[src/rtl/cci_pkg.sv]
// rtl/cci_pkg.sv - register offsets, CTRL/STAT bit positions and IRQ order for count_compare_irq.
package cci_pkg;

  // Word index within the 32-byte window (addr[4:2]).
  localparam logic [2:0] REG_CMP0 = 3'd0;
  localparam logic [2:0] REG_CMP1 = 3'd1;
  localparam logic [2:0] REG_CTRL = 3'd2;
  localparam logic [2:0] REG_STAT = 3'd3;
  localparam logic [2:0] REG_SNAP = 3'd4;

  localparam int CTRL_EN0     = 0;
  localparam int CTRL_EN1     = 1;
  localparam int CTRL_IE0     = 4;
  localparam int CTRL_IE1     = 5;
  localparam int CTRL_IE_WRAP = 6;
  localparam logic [6:0] CTRL_MASK = 7'h73;

  localparam int STAT_HIT0 = 0;
  localparam int STAT_HIT1 = 1;
  localparam int STAT_WRAP = 2;

  localparam int IRQ_CMP0 = 0;
  localparam int IRQ_CMP1 = 1;
  localparam int IRQ_WRAP = 2;

  function automatic logic [31:0] byte_mask(input logic [3:0] sel);
    logic [31:0] m;
    for (int b = 0; b < 4; b++) m[8*b +: 8] = {8{sel[b]}};
    return m;
  endfunction

endpackage

[src/rtl/cmp_channel.sv]
// rtl/cmp_channel.sv - one compare channel: CMP register, entry-edge compare, sticky hit, match pulse.
module cmp_channel
  import cci_pkg::*;
#(
  parameter int BITS = 30
) (
  input  logic            clk_i,
  input  logic            rst_i,
  input  logic [BITS-1:0] count_i,
  input  logic [BITS-1:0] count_q_i,
  input  logic            en_i,
  input  logic            wr_i,
  input  logic [BITS-1:0] wdata_i,
  input  logic [BITS-1:0] wmask_i,
  input  logic            clr_i,
  output logic [BITS-1:0] cmp_o,
  output logic            hit_o,
  output logic            match_o
);

  logic [BITS-1:0] cmp_q, cmp_d;
  logic            hit_q, hit_d;
  logic            match_q;
  logic            evt;

  // Fires only when the count enters the compare value, so a held count hits once.
  always_comb begin
    evt   = en_i & (count_i == cmp_q) & (count_q_i != cmp_q);
    cmp_d = wr_i ? ((cmp_q & ~wmask_i) | (wdata_i & wmask_i)) : cmp_q;
    hit_d = evt | (hit_q & ~clr_i);
  end

  always_ff @(posedge clk_i) begin
    if (rst_i) begin
      cmp_q   <= '0;
      hit_q   <= 1'b0;
      match_q <= 1'b0;
    end else begin
      cmp_q   <= cmp_d;
      hit_q   <= hit_d;
      match_q <= evt;
    end
  end

  assign cmp_o   = cmp_q;
  assign hit_o   = hit_q;
  assign match_o = match_q;

endmodule

[src/rtl/count_compare_irq.sv]
// rtl/count_compare_irq.sv - Wishbone-mapped dual compare and wrap detector on a live counter.
module count_compare_irq
  import cci_pkg::*;
#(
  parameter int          BITS      = 30,
  parameter logic [31:0] BASE_ADDR = 32'h3000_0100
) (
  input  logic            wb_clk_i,
  input  logic            wb_rst_i,
  input  logic            wbs_stb_i,
  input  logic            wbs_cyc_i,
  input  logic            wbs_we_i,
  input  logic [3:0]      wbs_sel_i,
  input  logic [31:0]     wbs_dat_i,
  input  logic [31:0]     wbs_adr_i,
  output logic            wbs_ack_o,
  output logic [31:0]     wbs_dat_o,
  input  logic [BITS-1:0] count_i,
  output logic [1:0]      match_o,
  output logic [2:0]      user_irq
);

  logic            req, sel;
  logic            ack_q, done_q;
  logic [31:0]     dat_q, rdata;
  logic            req_we_q;
  logic [2:0]      req_off_q;
  logic [31:0]     req_dat_q, req_msk_q;
  logic [BITS-1:0] count_q, cmp0, cmp1;
  logic [6:0]      ctrl_q, ctrl_d;
  logic            wrap_q, wrap_d, wrap_evt;
  logic [2:0]      irq_q, stat, w1c;
  logic            hit0, hit1, match0, match1;
  logic            wr, wr_cmp0, wr_cmp1, wr_ctrl, wr_stat;

  // done_q holds off a second ack until the master drops stb, so a held strobe acks once.
  assign req = wbs_cyc_i & wbs_stb_i;
  assign sel = req & (wbs_adr_i[31:5] == BASE_ADDR[31:5]) & ~ack_q & ~done_q;

  assign stat = {wrap_q, hit1, hit0};

  always_comb begin
    rdata = 32'h0;
    case (wbs_adr_i[4:2])
      REG_CMP0: rdata = 32'(cmp0);
      REG_CMP1: rdata = 32'(cmp1);
      REG_CTRL: rdata = {25'h0, ctrl_q};
      REG_STAT: rdata = {29'h0, stat};
      REG_SNAP: rdata = 32'(count_q);
      default:  rdata = 32'h0;
    endcase
  end

  // Writes use the request latched at sel and commit on the ack cycle.
  always_comb begin
    wr       = ack_q & req_we_q;
    wr_cmp0  = wr & (req_off_q == REG_CMP0);
    wr_cmp1  = wr & (req_off_q == REG_CMP1);
    wr_ctrl  = wr & (req_off_q == REG_CTRL);
    wr_stat  = wr & (req_off_q == REG_STAT);
    w1c      = wr_stat ? (req_dat_q[2:0] & req_msk_q[2:0]) : 3'b000;
    ctrl_d   = wr_ctrl ? (((ctrl_q & ~req_msk_q[6:0]) | (req_dat_q[6:0] & req_msk_q[6:0])) & CTRL_MASK)
                       : ctrl_q;
    wrap_evt = (count_i < count_q);
    wrap_d   = wrap_evt | (wrap_q & ~w1c[STAT_WRAP]);
  end

  always_ff @(posedge wb_clk_i) begin
    if (wb_rst_i) begin
      ack_q     <= 1'b0;
      done_q    <= 1'b0;
      dat_q     <= 32'h0;
      req_we_q  <= 1'b0;
      req_off_q <= 3'h0;
      req_dat_q <= 32'h0;
      req_msk_q <= 32'h0;
      count_q   <= '0;
      ctrl_q    <= 7'h0;
      wrap_q    <= 1'b0;
      irq_q     <= 3'b000;
    end else begin
      ack_q   <= sel;
      dat_q   <= sel ? rdata : 32'h0;
      done_q  <= sel | (done_q & req);
      if (sel) begin
        req_we_q  <= wbs_we_i;
        req_off_q <= wbs_adr_i[4:2];
        req_dat_q <= wbs_dat_i;
        req_msk_q <= byte_mask(wbs_sel_i);
      end
      count_q <= count_i;
      ctrl_q  <= ctrl_d;
      wrap_q  <= wrap_d;
      irq_q   <= stat & {ctrl_q[CTRL_IE_WRAP], ctrl_q[CTRL_IE1], ctrl_q[CTRL_IE0]};
    end
  end

  cmp_channel #(.BITS(BITS)) u_ch0 (
    .clk_i     (wb_clk_i),
    .rst_i     (wb_rst_i),
    .count_i   (count_i),
    .count_q_i (count_q),
    .en_i      (ctrl_q[CTRL_EN0]),
    .wr_i      (wr_cmp0),
    .wdata_i   (req_dat_q[BITS-1:0]),
    .wmask_i   (req_msk_q[BITS-1:0]),
    .clr_i     (w1c[STAT_HIT0]),
    .cmp_o     (cmp0),
    .hit_o     (hit0),
    .match_o   (match0)
  );

  cmp_channel #(.BITS(BITS)) u_ch1 (
    .clk_i     (wb_clk_i),
    .rst_i     (wb_rst_i),
    .count_i   (count_i),
    .count_q_i (count_q),
    .en_i      (ctrl_q[CTRL_EN1]),
    .wr_i      (wr_cmp1),
    .wdata_i   (req_dat_q[BITS-1:0]),
    .wmask_i   (req_msk_q[BITS-1:0]),
    .clr_i     (w1c[STAT_HIT1]),
    .cmp_o     (cmp1),
    .hit_o     (hit1),
    .match_o   (match1)
  );

  logic unused_bits;
  assign unused_bits = ^{wbs_adr_i[1:0], req_dat_q[31:BITS], req_msk_q[31:BITS]};

  assign wbs_ack_o = ack_q;
  assign wbs_dat_o = dat_q;
  assign match_o   = {match1, match0};
  assign user_irq  = irq_q;

endmodule

[config.mk]
export PLATFORM = ihp-sg13g2
export DESIGN_NAME = count_compare_irq
export DESIGN_NICKNAME = d
export VERILOG_FILES = /design/src/rtl/cci_pkg.sv /design/src/rtl/cmp_channel.sv /design/src/rtl/count_compare_irq.sv
export SDC_FILE = /design/constraint.sdc
export NUM_CORES = 1
export LEC_CHECK = 0
export BUFFER_PORTS_ARGS = -buffer_cell sg13g2_buf_2
export CAP_MARGIN = 20
export CELL_PAD_IN_SITES_DETAIL_PLACEMENT = 1
export CELL_PAD_IN_SITES_GLOBAL_PLACEMENT = 2
export CORE_ASPECT_RATIO = 0.9
export CORE_MARGIN = 18
export CORE_UTILIZATION = 38
export CTS_CLUSTER_DIAMETER = 150
export DETAILED_ROUTE_END_ITERATION = 16
export GPL_TIMING_DRIVEN = 0
export HOLD_SLACK_MARGIN = 0.15
export PLACE_DENSITY = 0.84
export REMOVE_ABC_BUFFERS = 1
export SYNTH_ARGS = -nofsm -noshare
export SYNTH_HDL_FRONTEND = slang
export SYNTH_HIERARCHICAL = 1
export SYNTH_SLANG_ARGS = --single-unit
[constraint.sdc]
create_clock -name wb_clk_i -period 1.94 [get_ports wb_clk_i]
set_input_delay 0 -clock wb_clk_i [delete_from_list [all_inputs] [get_ports wb_clk_i]]
set_output_delay 0 -clock wb_clk_i [all_outputs]
set_load 0.01 [all_outputs]
==> impl_metrics.ini, run 1 <==
[clock_tree]
cts_tree = built
clock-root-buffer = buf_8
clockBufferDepth = 3
clock_latency_ns = 0.38
post-cts-setup-buffers = 0
numCtsBuffers = 49
cts.sinks = 173
cts_max_level = 5
clkTransAtPathRegs_ns = 0.03

[floorplanning]
die_x_microns = 259.9
die_h_microns = 237.6
num_rows = 53
die_area_sq_um = 61750
coreArea_sq_um = 44810
start_util = 0.3827
pin_count = 141
taps = 0

[worst_setup_path]
critPathCaptureType = register
critPathKind = register to register
critPathMaxFanout = 8
cp.required_ns = 2.17
worstPathArrival_ns = 2.04
start_kind = register

[sta]
clock_skew_ns = 0.01626
slew-limit-headroom = 0.8103
fmax_mhz = 552.0
worst_pin_slew_ns = 0.4756
period_share = 0.9338
fanout_violations = 1
finalHoldViolations = 0
setup_violations = 0
slew_violations = 0
fin_ws_ns = 0.1284
fin_crit_ns = 1.812

[route]
drt_first_iter_violations = 440
metal4_length_microns = 1014
ant_nets = 0
vias_per_cell = 5.624
vias = 8802
drc = 0
metal2_length_microns = 25680
wirelength_microns = 47980
drtPass1Iterations = 4
wl_per_cell_microns = 30.66
wl_metal3_microns = 21290

[power]
ir_drop_uv = 4865
power_per_cell_area_nw_per_um2 = 398.0
leakage_nw = 1356

[placement]
pre_cts_ws_ns = -0.3809
dp_hpwl_microns = 37940
io_buffers = 134
gp_congestion = 0.4856
dpl_cell_area_sq_um = 19870

[grt]
overflow = 0
grt_pass1_wl_microns = 71060
antenna_found_initial = 0
grt_max_degree = 17
track_usage = 0.1021
grt_pass1_vias = 9525

[final_layout]
area_delta_synth_final_pct = 33.84
fin_nets = 1657
stdcell_area_sq_um = 22960
diodes = 0
regArea_sq_um = 8475
drive_gt1_frac = 0.1272
fillCellCount = 3036
multiInputGateArea_sq_um = 8063
final_core_util = 0.5123

[logic_synthesis]
yosys-top-cells-area = dfrbpq_1 (49%), nand2_1 (8.9%), a21oi_1 (6.5%), xnor2_1 (5.5%), xor2_1 (5.2%)
synthFlopType = dfrbpq_1
synthCells = 1067
synth.distinct_cells = 31
yosys-top-cells-count = nand2_1 (210), dfrbpq_1 (173), a21oi_1 (122)
yosysMostFrequentCell = nand2_1
yosysSeqAreaShare = 0.4942
yosys.area.top_type = dfrbpq_1
avgSynthCellArea_sq_um = 16.07
synth_area_sq_um = 17150
ys_seq_elements = 173
yosysWarnings = 5
yosysTopAreaCellShare = 0.4942

[status]
outcome = complete, but fails checks
violations = max-fanout violations

[job]
max-cap-violations = 0

[hold_path]
hp-class = primary input to register
[registers in the layout, indices dropped and copies added, names as in the netlist]
register       cells
wbs_ack_o          1
wbs_dat_o         30
user_irq           3
req_msk_q          4
u_ch0/hit_o        1
u_ch0/match_o      1
done_q             1
req_we_q           1
u_ch1/cmp_o       30
req_off_q          3
u_ch1/hit_o        1
wrap_q             1
u_ch1/match_o      1
req_dat_q         30
ctrl_q             5
count_q           30
u_ch0/cmp_o       30
[cells by family after synthesis]
logic type | share of synthesized area
xor+xnor | 0.1075
buf+inv | 0.03449
compound gates | 0.09768
simple gates | 0.2306
flops | 0.4942
other cells | 0.001693
mux | 0.03385
[cells in the final DEF, fill, tap and decap left out, types with 16 or more instances in the layout]
cell type,instances
nor4_1,27
xnor2_1,65
inv_1,36
dfrbpq_1,173
nand3_1,67
buf_1,90
nand4_1,24
nand2_1,210
buf_8,33
nor2b_1,29
a21oi_1,122
buf_16,16
a22oi_1,32
tiehi,173
buf_2,140
xor2_1,62
dlygate4sd3_1,90
nand2b_1,28
nor2_1,68
mux2_1,32
[stage by stage]
step	instances	power [mW]	hold slack [ns]	TNS, ns
2_1_floorplan	1180	5.129	0.05272	-49.97
3_3_place_gp	1314	5.325	0.1722	-258.92
3_5_place_dp	1414	5.351	0.1750	-12.21
4_1_cts	1558	9.140	0.1513	0
5_1_grt	1565	9.364	0.1547	-2.133
6_report	1565	9.136	0.1474	0
[power by group]
group          total [mW]  switching (mW)  internal, mW
clock                3.70            1.23          2.47
combinational       0.537           0.270         0.267
sequential           4.89          0.0335          4.86
total                9.14            1.54          7.60
[worst max-delay path: stages (launching register included)]
cell      delay (ns)
dfrbpq_1        0.21
nor4_1          0.21
nand4_1         0.16
nor3_2          0.09
buf_4           0.15
buf_4           0.15
nand3_1         0.10
buf_1           0.18
buf_1           0.22
nor2_1          0.17
[layout make-up]
class | count | area share
Clock buffer | 49 | 0.06552
Clock inverter | 13 | 0.003083
Inverter | 24 | 0.005928
Multi-Input combinational cell | 808 | 0.3512
Sequential cell | 173 | 0.3692
Tie cell | 175 | 0.05533
Timing Repair Buffer | 323 | 0.1497
[repair_timing]
item | 4_1_cts | 5_1_grt
cloned | 0 | 0
hold buffers | 83 | 7
endpoints found under the setup margin | 60 | 41
hold endpoints to repair | 85 | 12
resized for setup | 7 | 8
[worst paths after layout]
kind / from / endpoint / slack (ns) / cells past startpoint
max: wbs_ack_o / wbs_dat_o[29] / 0.13 / 9
min: wbs_stb_i / req_msk_q[7] / 0.15 / 7
max reg2reg: wbs_ack_o / wbs_dat_o[29] / 0.13 / 9
min reg2reg: ctrl_q[5] / user_irq[1] / 0.29 / 2
[layer usage]
metal	global-route usage	vias to the layer above	part of all wire
Metal1	-	4588	-
Metal3	0.1629	129	0.44
Metal4	0.002590	0	0.021
Metal2	0.2545	4085	0.54
Metal5	0	-	0
No activity file was read; power rests on OpenSTA's default activity.
==> run 2, diff against run 1 <==
--- a/config.mk
+++ b/config.mk
@@ -5,18 +5,19 @@
 export SDC_FILE = /design/constraint.sdc
 export NUM_CORES = 1
 export LEC_CHECK = 0
-export BUFFER_PORTS_ARGS = -buffer_cell sg13g2_buf_2
 export CAP_MARGIN = 20
 export CELL_PAD_IN_SITES_DETAIL_PLACEMENT = 1
 export CELL_PAD_IN_SITES_GLOBAL_PLACEMENT = 2
 export CORE_ASPECT_RATIO = 0.9
 export CORE_MARGIN = 18
-export CORE_UTILIZATION = 38
+export CORE_UTILIZATION = 42
 export CTS_CLUSTER_DIAMETER = 150
 export DETAILED_ROUTE_END_ITERATION = 16
+export DONT_BUFFER_PORTS = 1
 export GPL_TIMING_DRIVEN = 0
 export HOLD_SLACK_MARGIN = 0.15
-export PLACE_DENSITY = 0.84
+export PLACE_DENSITY = 0.86
+export RECOVER_POWER = 25
 export REMOVE_ABC_BUFFERS = 1
 export SYNTH_ARGS = -nofsm -noshare
 export SYNTH_HDL_FRONTEND = slang
==> run 2 against run 1 <==
The flow still finishes with violations (max-fanout violations). Critical path depth increased by 1. Total power shrank 0.11%. Clock-buffer cell count is the same. Via count rose by 3.1%. Sequential cell count unchanged. Sequential power barely moved. Fmax shrank 4.8%. Core utilization rose by 8.1 points.
==> impl_metrics.ini, run 2 (same netlist as run 1, synthesis figures left out) <==
[clock_tree]
clock_latency_ns = 0.38
numCtsBuffers = 49
clkTransAtPathRegs_ns = 0.03
cts.sinks = 173
clock-root-buffer = buf_8
cts_tree = built
clockBufferDepth = 3
cts_max_level = 5

[final_layout]
diodes = 0
final_cell_mix = dlygate4sd3_1 (226), nand2_1 (210), tiehi (173), dfrbpq_1 (172), a21oi_1 (122)
fin_cells = 1541
stdcell_area_sq_um = 23840
multiInputGateArea_sq_um = 8067
final_core_util = 0.5932
final_common_cell = dlygate4sd3_1
drive_gt1_frac = 0.04802
fin_nets = 1633
regArea_sq_um = 8477
fillCellCount = 2576
area_delta_synth_final_pct = 38.99

[worst_setup_path]
worstPathArrival_ns = 2.16
critPathKind = primary input to register
critPathMaxStageDelay_ns = 0.44
reg2reg_from = u_ch0/cmp_o[5]
critical_path.slowest_cell = dlygate4sd3_1
rr_endpoint = wbs_dat_o[5]
critPathCaptureType = register
worstPathCellList = dlygate4sd3_1 -> buf_4 -> nor2_1 -> a22oi_1 -> nor2_1 -> dlygate4sd3_1 -> a21oi_1 -> dlygate4sd3_1 -> nor2_1 -> dlygate4sd3_1
r2r_cells = 8
start_kind = primary input
crit_start = wbs_adr_i[3]
cp.required_ns = 2.20
worstSetupEndpoint = wbs_dat_o[5]
critPathMaxFanout = 8
r2r_slack_ns = 0.06
cp_common_cell = dlygate4sd3_1

[placement]
io_buffers = 0
dpl_cell_area_sq_um = 18430
pre_cts_ws_ns = -0.2581
dp_hpwl_microns = 34360
gp_congestion = 0.4969
placed_cells = 1249

[sta]
setup_violations = 0
fin_ws_ns = 0.03693
period_share = 0.9810
fmax_mhz = 525.5
finalHoldViolations = 0
fanout_violations = 4
clock_skew_ns = 0.003823
slew-limit-headroom = 0.8084
fin_crit_ns = 1.903
slew_violations = 0
worst_pin_slew_ns = 0.4805
final.setup.tns_ns = 0
hold_slack_ns = 0.1479

[floorplanning]
die_h_microns = 227.7
start_util = 0.4268
die_x_microns = 249.0
pin_count = 141
num_rows = 50
taps = 0
die_area_sq_um = 56700
coreArea_sq_um = 40190

[grt]
track_usage = 0.1159
grt_pass1_wl_microns = 73400
grt_pass1_vias = 9366
antenna_found_initial = 0
overflow = 0
grt_max_degree = 145

[hold_path]
min_from = wbs_adr_i[2]
hp-class = primary input to register

[power]
leakage_nw = 1038
power_per_cell_area_nw_per_um2 = 382.8
ir_drop_uv = 15280
finalPower_mw = 9.126

[status]
outcome = complete, but fails checks
violations = max-fanout violations

[route]
vias_per_cell = 5.888
wl_per_cell_microns = 33.40
vias = 9074
drc = 0
wirelength_microns = 51470
drtPass1Iterations = 4
drt_first_iter_violations = 482
ant_nets = 0

[job]
max-cap-violations = 0
-- run 2: cell count changes in the layout (fill, tap and decap cells not counted), sizes merged --
cell,delta
buf,-161
dlygate4sd2,+1
dlygate4sd3,+136
-- run 2: cell type report --
type | count | area share
multi-input cells | 808 | 0.3384
repair buffers | 299 | 0.1810
flip-flops and latches | 173 | 0.3556
clock inverters | 13 | 0.002968
inverters | 24 | 0.005708
tie cells | 175 | 0.05328
clock buffers | 49 | 0.06309
-- run 2: worst min-delay path by stage --
| stage | slack (ns) | cells past startpoint | to |
|---|---|---|---|
| 2_1_floorplan | 0.05 | 1 | ctrl_q[0] |
| 3_3_place_gp | 0.09 | 1 | count_q[14] |
| 3_5_place_dp | 0.1 | 1 | count_q[10] |
| 4_1_cts | -0.28 | 1 | done_q |
| 5_1_grt | 0.16 | 7 | wrap_q |
| 6_report | 0.15 | 3 | req_off_q[0] |
-- run 2: routing by layer --
metal | share of wire | up-vias | wire length [microns] | track usage
Metal1 | - | 4514 | - | -
Metal2 | 0.54 | 4360 | 27860 | 0.2929
Metal3 | 0.43 | 198 | 22230 | 0.1816
Metal4 | 0.027 | 2 | 1368 | 0.0008489
Metal5 | 0.00031 | - | 16 | 0
-- run 2: critical path, delay by kind of cell --
family,cells,cell delay [ns]
AO/OA/AOI/OAI,2,0.14
buffers and inverters,5,1.76
AND/OR/NAND/NOR,3,0.25
-- run 2: repair_timing --
action | in CTS | in global routing
gates resized for setup | 7 | 16
endpoints found under the setup margin | 64 | 52
hold endpoints to repair | 173 | 82
pin swaps | 0 | 3
setup buffers | 0 | 3
hold buffers | 203 | 25
-- run 2: power by group --
| group | switching, mW | internal, mW |
|---|---|---|
| registers | 0.0348 | 4.86 |
| logic | 0.251 | 0.272 |
| clock network | 1.24 | 2.47 |
| total | 1.52 | 7.60 |
==> run 3, diff against run 2 <==
--- a/config.mk
+++ b/config.mk
@@ -10,13 +10,13 @@
 export CELL_PAD_IN_SITES_GLOBAL_PLACEMENT = 2
 export CORE_ASPECT_RATIO = 0.9
 export CORE_MARGIN = 18
-export CORE_UTILIZATION = 42
+export CORE_UTILIZATION = 35
 export CTS_CLUSTER_DIAMETER = 150
 export DETAILED_ROUTE_END_ITERATION = 16
 export DONT_BUFFER_PORTS = 1
 export GPL_TIMING_DRIVEN = 0
 export HOLD_SLACK_MARGIN = 0.15
-export PLACE_DENSITY = 0.86
+export PLACE_DENSITY = 0.74
 export RECOVER_POWER = 25
 export REMOVE_ABC_BUFFERS = 1
 export SYNTH_ARGS = -nofsm -noshare
==> run 3 against run 2 <==
The flow still finishes with violations (max-fanout violations). Highest routed layer is now Metal4. Register-to-register slack hardly changed. Largest power group unchanged. Combinational power is 4.8% lower. Routed wire length is 1.0% lower.
==> impl_metrics.ini, run 3 (same netlist as run 1, synthesis figures left out) <==
[route]
vias_per_cell = 5.705
wl_per_cell_microns = 33.45
drc = 0
wirelength_microns = 50940
metal2_length_microns = 27320
drt_first_iter_violations = 472
wl_metal3_microns = 22620
ant_nets = 0
metal4_length_microns = 999
drtPass1Iterations = 4
vias = 8688

[hold_path]
hp-class = primary input to register
min_path_cells = 2
min_to = count_q[19]
min_from = wb_rst_i

[sta]
hold_slack_ns = 0.07516
fanout_violations = 3
slew_violations = 0
finalHoldViolations = 0
worst_pin_slew_ns = 0.5302
fin_crit_ns = 1.869
fmax_mhz = 535.0
fin_ws_ns = 0.07089
setup_violations = 0
period_share = 0.9635
clock_skew_ns = 0.007590
slew-limit-headroom = 0.7885

[job]
max-cap-violations = 0

[grt]
track_usage = 0.09758
grt_max_degree = 145
antenna_found_initial = 0
grt_pass1_vias = 9147
grt_pass1_wl_microns = 72680
overflow = 0

[final_layout]
area_delta_synth_final_pct = 37.32
multiInputGateArea_sq_um = 8092
diodes = 0
final_common_cell = nand2_1
drive_gt1_frac = 0.05450
fin_cells = 1523
fin_nets = 1615
final_cell_mix = nand2_1 (210), dlygate4sd3_1 (203), tiehi (173), dfrbpq_1 (172), a21oi_1 (122)
regArea_sq_um = 8477
fillCellCount = 3283

[floorplanning]
coreArea_sq_um = 48400
taps = 0
die_x_microns = 269.3
die_area_sq_um = 66260
die_h_microns = 246.0
num_rows = 55
start_util = 0.3544
pin_count = 141

[clock_tree]
clock-root-buffer = buf_8
clock_latency_ns = 0.38
clockBufferDepth = 3
clkTransAtPathRegs_ns = 0.03
numCtsBuffers = 49
cts_tree = built
cts_max_level = 5
cts.sinks = 173

[worst_setup_path]
r2r_slack_ns = 0.07
rr_endpoint = wbs_dat_o[2]
cp.required_ns = 2.20
critPathCaptureType = register
reg2reg_from = u_ch1/cmp_o[2]
critPathKind = register to register
r2r_cells = 8
critPathMaxFanout = 4
worstPathArrival_ns = 2.13
start_kind = register

[status]
outcome = complete, but fails checks
violations = max-fanout violations

[placement]
gp_congestion = 0.4737
dp_hpwl_microns = 35470
pre_cts_ws_ns = -0.6428
io_buffers = 0
placed_cells = 1250

[power]
power_per_cell_area_nw_per_um2 = 387.6
finalPower_mw = 9.128
leakage_nw = 1561
ir_drop_uv = 6538
==> run 3: cell count changes in the layout (fill, tap and decap cells not counted) <==
cell / change
buf_8: +1
dlygate4sd3_1: -23
dlygate4sd2_1: +1
nor3_2: +1
buf_2: +4
nor2_2: +2
nor4_2: +1
nor3_1: -1
inv_2: +1
buf_1: -1
nor4_1: -1
nor2_1: -2
inv_4: -1
==> run 3: where the power goes <==
group | internal (mW) | switching (mW)
sequential | 4.86 | 0.0356
combinational | 0.260 | 0.239
clock | 2.47 | 1.26
==> run 3: final cells by class <==
class / count / area share
timing repair buffer: 281 / 0.1701
multi-input combinational: 808 / 0.3436
clock inverter: 13 / 0.003004
clock buffer: 49 / 0.06386
sequential: 173 / 0.3599
inverter: 24 / 0.005624
tie: 175 / 0.05393
==> run 3: repair_timing <==
action,4_1_cts,5_1_grt
hold buffers,182,25
gates resized for setup,12,22
setup buffers,1,3
endpoints found under the hold margin,173,86
endpoints found under the setup margin,69,67
pin swaps,1,1
==> run 3: worst max-delay path, stage by stage, from the launching register on <==
cell	delay [ns]
dfrbpq_1	0.26
mux2_1	0.14
a22oi_1	0.05
dlygate4sd3_1	0.40
nor2_1	0.06
a21oi_1	0.04
dlygate4sd3_1	0.39
nor2_1	0.05
dlygate4sd3_1	0.36
==> run 3: how the worst max path moves through the flow <==
stage	cells after the start	startpoint	to	slack, ns
after floorplan	4	wbs_ack_o	u_ch0/cmp_o[0]	-0.62
after global placement	5	wbs_ack_o	wbs_dat_o[16]	-2.50
after detailed placement	11	wbs_ack_o	req_dat_q[23]	-0.64
after CTS	9	wbs_adr_i[2]	wbs_dat_o[2]	0.001
after global routing	9	wbs_ack_o	wbs_dat_o[25]	-0.07
final	8	u_ch1/cmp_o[2]	wbs_dat_o[2]	0.07
==> run 3: metrics by stage <==
stage	area [sq um]	util	setup TNS [ns]
after floorplan	17930	-	-49.97
after global placement	17930	0.3705	-270.90
after detailed placement	18440	0.3810	-32.14
after CTS	23030	0.4759	0
after global routing	23550	0.4866	-1.154
final	23550	0.4866	0
==> run 3: metal layers <==
metal	share of wire	GRT usage
Metal5	0	0
Metal4	0.020	0.0009700
Metal3	0.44	0.1558
Metal2	0.54	0.2424
